**config.mk**
```make
export PLATFORM = ihp-sg13g2
export DESIGN_NAME = lm32_trace_ctrl
export DESIGN_NICKNAME = d
export VERILOG_FILES = /design/src/rtl/lm32_trace_ctrl_pkg.sv /design/src/rtl/lm32_trace_ctrl_ram.sv /design/src/rtl/lm32_trace_ctrl.sv
export SDC_FILE = /design/constraint.sdc
export NUM_CORES = 2
export LEC_CHECK = 0
export BUFFER_PORTS_ARGS = -buffer_cell sg13g2_buf_4
export CORE_MARGIN = 20
export CORE_UTILIZATION = 60
export DETAILED_ROUTE_END_ITERATION = 8
export MAX_ROUTING_LAYER = Metal4
export PLACE_DENSITY_LB_ADDON = 0.1
export SLEW_MARGIN = 25
export SYNTH_ARGS = -nofsm -noshare
export SYNTH_HDL_FRONTEND = slang
export SYNTH_HIERARCHICAL = 1
export SYNTH_SLANG_ARGS = --single-unit
```
**constraint.sdc**
```tcl
create_clock -name clk_i -period 5.2 [get_ports clk_i]
set_input_delay 0.26 -clock clk_i [delete_from_list [all_inputs] [get_ports clk_i]]
set_output_delay 0.26 -clock clk_i [all_outputs]
set_load 0.005 [all_outputs]
```
**src/rtl/lm32_trace_ctrl_pkg.sv**
```systemverilog
// Shared encodings for the LM32 retired-instruction trace controller.
package lm32_trace_ctrl_pkg;

    localparam logic [1:0] ST_IDLE  = 2'd0;
    localparam logic [1:0] ST_ARMED = 2'd1;
    localparam logic [1:0] ST_POST  = 2'd2;
    localparam logic [1:0] ST_DONE  = 2'd3;

    function automatic logic capture_state(input logic [1:0] st);
        return (st == ST_ARMED) || (st == ST_POST);
    endfunction

endpackage

```
**src/rtl/lm32_trace_ctrl_ram.sv**
```systemverilog
// Trace buffer storage: one write port, synchronous read port whose output
// register returns to zero whenever no read is issued.
module lm32_trace_ctrl_ram #(
    parameter int ADDR_W = 6,
    parameter int DATA_W = 62
) (
    input  logic              clk,
    input  logic              rst_n,
    input  logic              wr_en,
    input  logic [ADDR_W-1:0] wr_addr,
    input  logic [DATA_W-1:0] wr_data,
    input  logic              rd_en,
    input  logic [ADDR_W-1:0] rd_addr,
    output logic [DATA_W-1:0] rd_data
);

    logic [DATA_W-1:0] mem_r [0:(1<<ADDR_W)-1];

    // Array write, intentionally without reset.
    always_ff @(posedge clk) begin
        if (wr_en) begin
            mem_r[wr_addr] <= wr_data;
        end
    end

    // Read register with one-cycle latency.
    always_ff @(posedge clk or negedge rst_n) begin
        if (!rst_n) begin
            rd_data <= '0;
        end else if (rd_en) begin
            rd_data <= mem_r[rd_addr];
        end else begin
            rd_data <= '0;
        end
    end

endmodule

```
**src/rtl/lm32_trace_ctrl.sv**
```systemverilog
// Retired-instruction trace controller: follows D-stage instructions to W,
// captures committed {pc, instruction} pairs and replays the frozen history.
module lm32_trace_ctrl
    import lm32_trace_ctrl_pkg::*;
#(
    parameter int DEPTH_LOG2 = 6,
    parameter int PC_WIDTH   = 30
) (
    input  logic                     clk_i,
    input  logic                     rst_n_i,
    input  logic                     stall_x,
    input  logic                     stall_m,
    input  logic                     valid_w,
    input  logic                     kill_w,
    input  logic [31:0]              instruction_d,
    input  logic [PC_WIDTH-1:0]      pc_w,
    input  logic                     arm_i,
    input  logic                     stop_i,
    input  logic                     trig_en_i,
    input  logic [PC_WIDTH-1:0]      trig_pc_i,
    input  logic [DEPTH_LOG2:0]      post_count_i,
    input  logic                     rd_req_i,
    output logic                     rd_ack_o,
    output logic [PC_WIDTH+31:0]     rd_data_o,
    output logic                     rd_last_o,
    output logic [1:0]               state_o,
    output logic [DEPTH_LOG2:0]      count_o
);

    localparam int                    ENTRY_W = PC_WIDTH + 32;
    localparam logic [DEPTH_LOG2:0]   FULL    = {1'b1, {DEPTH_LOG2{1'b0}}};
    localparam logic [DEPTH_LOG2:0]   CNT_ONE = {{DEPTH_LOG2{1'b0}}, 1'b1};
    localparam logic [DEPTH_LOG2-1:0] PTR_ONE = {{(DEPTH_LOG2-1){1'b0}}, 1'b1};
    localparam logic [DEPTH_LOG2-1:0] PTR_MAX = {DEPTH_LOG2{1'b1}};

    logic [31:0]           instruction_x_r, instruction_m_r, instruction_w_r;
    logic [1:0]            state_r;
    logic [DEPTH_LOG2-1:0] wptr_r;
    logic                  wrapped_r;
    logic [DEPTH_LOG2:0]   count_r, remaining_r, rd_idx_r;
    logic                  rd_ack_r, rd_last_r;

    logic                  retire_s, write_s, match_s, rd_issue_s;
    logic [DEPTH_LOG2-1:0] oldest_s, rd_addr_s;
    logic [DEPTH_LOG2:0]   rd_idx_next_s;

    // Retire qualification, trigger compare and read-pointer arithmetic.
    always_comb begin
        retire_s      = valid_w && !kill_w;
        write_s       = retire_s && capture_state(state_r) && !arm_i;
        match_s       = trig_en_i && (pc_w == trig_pc_i);
        oldest_s      = wrapped_r ? wptr_r : '0;
        rd_addr_s     = oldest_s + rd_idx_r[DEPTH_LOG2-1:0];
        rd_idx_next_s = rd_idx_r + CNT_ONE;
        rd_issue_s    = (state_r == ST_DONE) && rd_req_i && (rd_idx_r < count_r) && !arm_i;
    end

    // Instruction shadow of the X/M/W pipeline registers.
    always_ff @(posedge clk_i or negedge rst_n_i) begin
        if (!rst_n_i) begin
            instruction_x_r <= '0;
            instruction_m_r <= '0;
            instruction_w_r <= '0;
        end else begin
            if (!stall_x) begin
                instruction_x_r <= instruction_d;
            end
            if (!stall_m) begin
                instruction_m_r <= instruction_x_r;
            end
            instruction_w_r <= instruction_m_r;
        end
    end

    // Capture pointers, arm/trigger/post state machine and readout progress.
    always_ff @(posedge clk_i or negedge rst_n_i) begin
        if (!rst_n_i) begin
            state_r     <= ST_IDLE;
            wptr_r      <= '0;
            wrapped_r   <= 1'b0;
            count_r     <= '0;
            remaining_r <= '0;
            rd_idx_r    <= '0;
        end else if (arm_i) begin
            state_r     <= ST_ARMED;
            wptr_r      <= '0;
            wrapped_r   <= 1'b0;
            count_r     <= '0;
            remaining_r <= '0;
            rd_idx_r    <= '0;
        end else begin
            if (write_s) begin
                wptr_r  <= wptr_r + PTR_ONE;
                count_r <= (wrapped_r || (wptr_r == PTR_MAX)) ? FULL : {1'b0, wptr_r + PTR_ONE};
                if (wptr_r == PTR_MAX) begin
                    wrapped_r <= 1'b1;
                end
            end
            if (rd_issue_s) begin
                rd_idx_r <= rd_idx_next_s;
            end
            case (state_r)
                ST_ARMED: begin
                    // A stop freezes capture even when the same retire matches.
                    if (stop_i) begin
                        state_r <= ST_DONE;
                    end else if (write_s && match_s) begin
                        if (post_count_i == '0) begin
                            state_r <= ST_DONE;
                        end else begin
                            state_r     <= ST_POST;
                            remaining_r <= post_count_i;
                        end
                    end
                end
                ST_POST: begin
                    if (stop_i) begin
                        state_r <= ST_DONE;
                    end else if (write_s) begin
                        remaining_r <= remaining_r - CNT_ONE;
                        if (remaining_r == CNT_ONE) begin
                            state_r <= ST_DONE;
                        end
                    end
                end
                ST_DONE: begin
                    if (rd_ack_r && rd_last_r) begin
                        state_r <= ST_IDLE;
                    end
                end
                default: begin
                    state_r <= ST_IDLE;
                end
            endcase
        end
    end

    // Read handshake flags aligned with the RAM read latency.
    always_ff @(posedge clk_i or negedge rst_n_i) begin
        if (!rst_n_i) begin
            rd_ack_r  <= 1'b0;
            rd_last_r <= 1'b0;
        end else begin
            rd_ack_r  <= rd_issue_s;
            rd_last_r <= rd_issue_s && (rd_idx_next_s == count_r);
        end
    end

    lm32_trace_ctrl_ram #(
        .ADDR_W (DEPTH_LOG2),
        .DATA_W (ENTRY_W)
    ) u_ram (
        .clk     (clk_i),
        .rst_n   (rst_n_i),
        .wr_en   (write_s),
        .wr_addr (wptr_r),
        .wr_data ({pc_w, instruction_w_r}),
        .rd_en   (rd_issue_s),
        .rd_addr (rd_addr_s),
        .rd_data (rd_data_o)
    );

    assign rd_ack_o  = rd_ack_r;
    assign rd_last_o = rd_last_r;
    assign state_o   = state_r;
    assign count_o   = count_r;

endmodule

```
==> results.sh <==
export IMPL_status="finished with violations"
export IMPL_violations="fanout limit"
export IMPL_worst_setup_path_start_kind="register"
export IMPL_timing_final_crit_share=0.819
export IMPL_hold_class="register to register"
export IMPL_synth_area_mm2=0.352
export IMPL_die_width_um=806
export IMPL_metal4WireLength_um=36600
export IMPL_yosysSeqAreaShare=0.578
export IMPL_p_sw_frac=0.161
export IMPL_start_util=0.603
export IMPL_worst_ir_drop_vdd_uv=5370
export IMPL_finalSetupViolCount=0
export IMPL_fin_skew_ns=0.0167
export IMPL_rr_worst_depth=15
export IMPL_cts_tree="done"
export IMPL_wl_per_cell_um=50.0
export IMPL_synth_avg_cell_area_um2=28.8
export IMPL_fanout_violations=8
export IMPL_tns_ns=0
export IMPL_io_pins=182
export IMPL_slew_violations=0
export IMPL_syn_inst=12200
export IMPL_cts_num_sinks=4158
export IMPL_wl_metal3_um=418000
export IMPL_drtIter0Drc=8698
export IMPL_powerDensity_mw_per_mm2=190
export IMPL_cts_buffers=717
export IMPL_p_int_mw=66.0
export IMPL_drc=0
export IMPL_cp_arrival_ns=4.69
export IMPL_drtAntennaViolNets=0
export IMPL_clk_pin_slew_ns=0.03
export IMPL_p_comb_frac=0.051
export IMPL_fin_ws_ns=0.939
export IMPL_final_common_cell="mux2_1"
export IMPL_hold_depth=0
export IMPL_crit_fanout=8
export IMPL_synth_seq_cells=4158
export IMPL_power_mw=78.7
export IMPL_num_rows=202
export IMPL_cp_slowest_cell="nor2_1"
export IMPL_tightestPinTransition_ns=1.56
export IMPL_wirelength_metal2_um=434000
export IMPL_cts_htree_levels=7
export IMPL_layout_common_cells="4218 x mux2_1, 4158 x dfrbpq_1, 3968 x tiehi, 1604 x buf_1, 1038 x mux4_1"
export IMPL_synth_cell_types=38
export IMPL_drt_pass1_iterations=7
export IMPL_rsz0062_at_grt="false"
export IMPL_grt_pass1_vias=126000
export IMPL_hold_violations=0
export IMPL_fmaxAchievable_mhz=235
export IMPL_antenna_found_initial=14
export IMPL_p_clk_frac=0.387
export IMPL_path_cells="buf_1, a21o_1, a21oi_1, a21oi_1, xor2_1, nand2_1, xnor2_1, inv_2, buf_1, buf_1, nor2_1, o21ai_1, a21oi_1, o21ai_1, nand3_1"
export IMPL_grt_use_total=0.234
export IMPL_p_leak_nw=13800
export IMPL_viasPerCell=6.71
export IMPL_fin_util=0.708
export IMPL_synth_warnings=4
export IMPL_grt_pass1_wl_um=1220000
export IMPL_cts_buffer_depth=5
export IMPL_clock_latency_ns=0.56
export IMPL_post_place_ws_ns=0.745
export IMPL_power_frac_seq=0.562
export IMPL_tap_cell_count=0
export IMPL_slowest_delay_ns=0.75
export IMPL_grt_max_degree=17
export IMPL_place_area_mm2=0.380
export IMPL_p_switching_mw=12.7
export IMPL_io_buffers=181
export IMPL_hpwl_um=668000
export IMPL_die_area_mm2=0.650
export IMPL_stdcell_area_mm2=0.414
export IMPL_final_cells=17800
export IMPL_maxSlewHeadroom=0.380
export IMPL_area_growth_pct=17.5
export IMPL_core_area_mm2=0.585
export IMPL_wl_um=889000
export IMPL_crit_type="register to register"
export IMPL_endpoint_kind="register"
export IMPL_grt_overflow=0
export IMPL_vias=119000
export IMPL_drive_gt1_frac=0.0728
export IMPL_cts_root_buf="buf_16"
export IMPL_required_ns=5.63
export IMPL_fin_nets=17900
export IMPL_holdWs_ns=0.202
export IMPL_max_cap_violations=0
export IMPL_cts_resized=0
export IMPL_gp_congestion=0.645
export IMPL_dp_cells=17000
export IMPL_fin_crit_ns=4.26
export IMPL_die_y_um=806
-- final timing paths --
kind | startpoint | end | slack [ns]
worst max-delay path | rd_idx_r[0]$_DFFE_PN0P_ | u_ram/rd_data[0]$_DFF_PN0_ | 0.94
worst min-delay path | instruction_m_r[5]$_DFFE_PN0N_ | instruction_w_r[5]$_DFF_PN0_ | 0.20
worst max register to register | rd_idx_r[0]$_DFFE_PN0P_ | u_ram/rd_data[0]$_DFF_PN0_ | 0.94
worst min register to register | instruction_m_r[5]$_DFFE_PN0N_ | instruction_w_r[5]$_DFF_PN0_ | 0.20
max in group asynchronous | rst_n_i | u_ram/rd_data[38]$_DFF_PN0_ | 3.27
min in group asynchronous | rst_n_i | u_ram/rd_data[61]$_DFF_PN0_ | 0.48
-- state kept, by name, indices dropped and copies added, names as in the netlist --
| signal | flops |
|---|---|
| instruction_m_r | 32 |
| rd_ack_o | 1 |
| instruction_w_r | 32 |
| count_o | 7 |
| remaining_r | 7 |
| wrapped_r | 1 |
| wptr_r | 6 |
| instruction_x_r | 32 |
| u_ram/rd_data | 62 |
| state_o | 2 |
| rd_last_o | 1 |
| u_ram/mem_r | 3968 |
| rd_idx_r | 7 |
-- worst max-delay path: cells and delay by family, from the launching register on --
| family | cells | cell delay, ns |
|---|---|---|
| compound gates | 6 | 1.18 |
| buf+inv | 4 | 1.02 |
| simple gates | 3 | 0.90 |
| xor+xnor | 2 | 0.77 |
| flops | 1 | 0.22 |
-- power groups by stage --
| stage | combinational [mW] | sequential, mW | clock, mW |
|---|---|---|---|
| after floorplan | 2.91 | 44.4 | 0 |
| after global placement | 3.79 | 44.5 | 0 |
| after detailed placement | 3.85 | 44.5 | 0 |
| after CTS | 3.91 | 44.2 | 30.3 |
| after global routing | 4.28 | 44.2 | 31.4 |
| final | 4.04 | 44.2 | 30.4 |
-- routing by layer --
metal   part of all wire  track usage  up-vias
Metal4             0.041      0.00676        0
Metal3              0.47        0.291     3654
Metal5                 0            -        -
Metal2              0.49        0.390    59100
Metal1                 -            -    56500
-- repair_timing --
| item | in CTS | in global routing |
|---|---|---|
| setup buffers | 0 | 0 |
| hold endpoints to repair | 360 | 1 |
| hold buffers | 84 | 1 |
-- layout make-up --
cell class / count / area, um2
antenna: 17 / 92.5
clock buffer: 725 / 32900
clock inverter: 1 / 7.26
fill: 22800 / 171000
inverter: 30 / 172
multi-input combinational: 6643 / 129000
sequential: 4158 / 204000
tie: 3968 / 28800
timing repair buffer: 2241 / 19600
-- cell families after synthesis --
group | synth area share
mux | 0.329
flops | 0.578
buf+inv | 0.0561
simple gates | 0.0200
compound gates | 0.0144
xor+xnor | 0.00226
other cells | 0.0000206
-- synth_stat cells (all sizes together) --
master / number / area share
nand4: 34 / 0.0011
or4: 2 / 0.000082
nor4: 17 / 0.00059
a21o: 12 / 0.00043
tiehi: 1 / 0.000021
xor2: 31 / 0.0013
nor2: 201 / 0.0042
nand3b: 4 / 0.00014
dfrbpq: 4158 / 0.58
or2: 18 / 0.00046
nor2b: 28 / 0.00076
and4: 3 / 0.00012
and3: 4 / 0.00014
nand2b: 142 / 0.0037
and2: 59 / 0.0015
o21ai: 201 / 0.0052
nor3: 27 / 0.00069
a22oi: 92 / 0.0028
or3: 2 / 0.000072
a21oi: 125 / 0.0032
nand3: 89 / 0.0023
mux4: 1038 / 0.11
nand2: 206 / 0.0042
xnor2: 24 / 0.00099
mux2: 4218 / 0.22
inv: 30 / 0.00049
buf: 1391 / 0.056
a221oi: 66 / 0.0027
No activity file was read; power rests on OpenSTA's default activity.
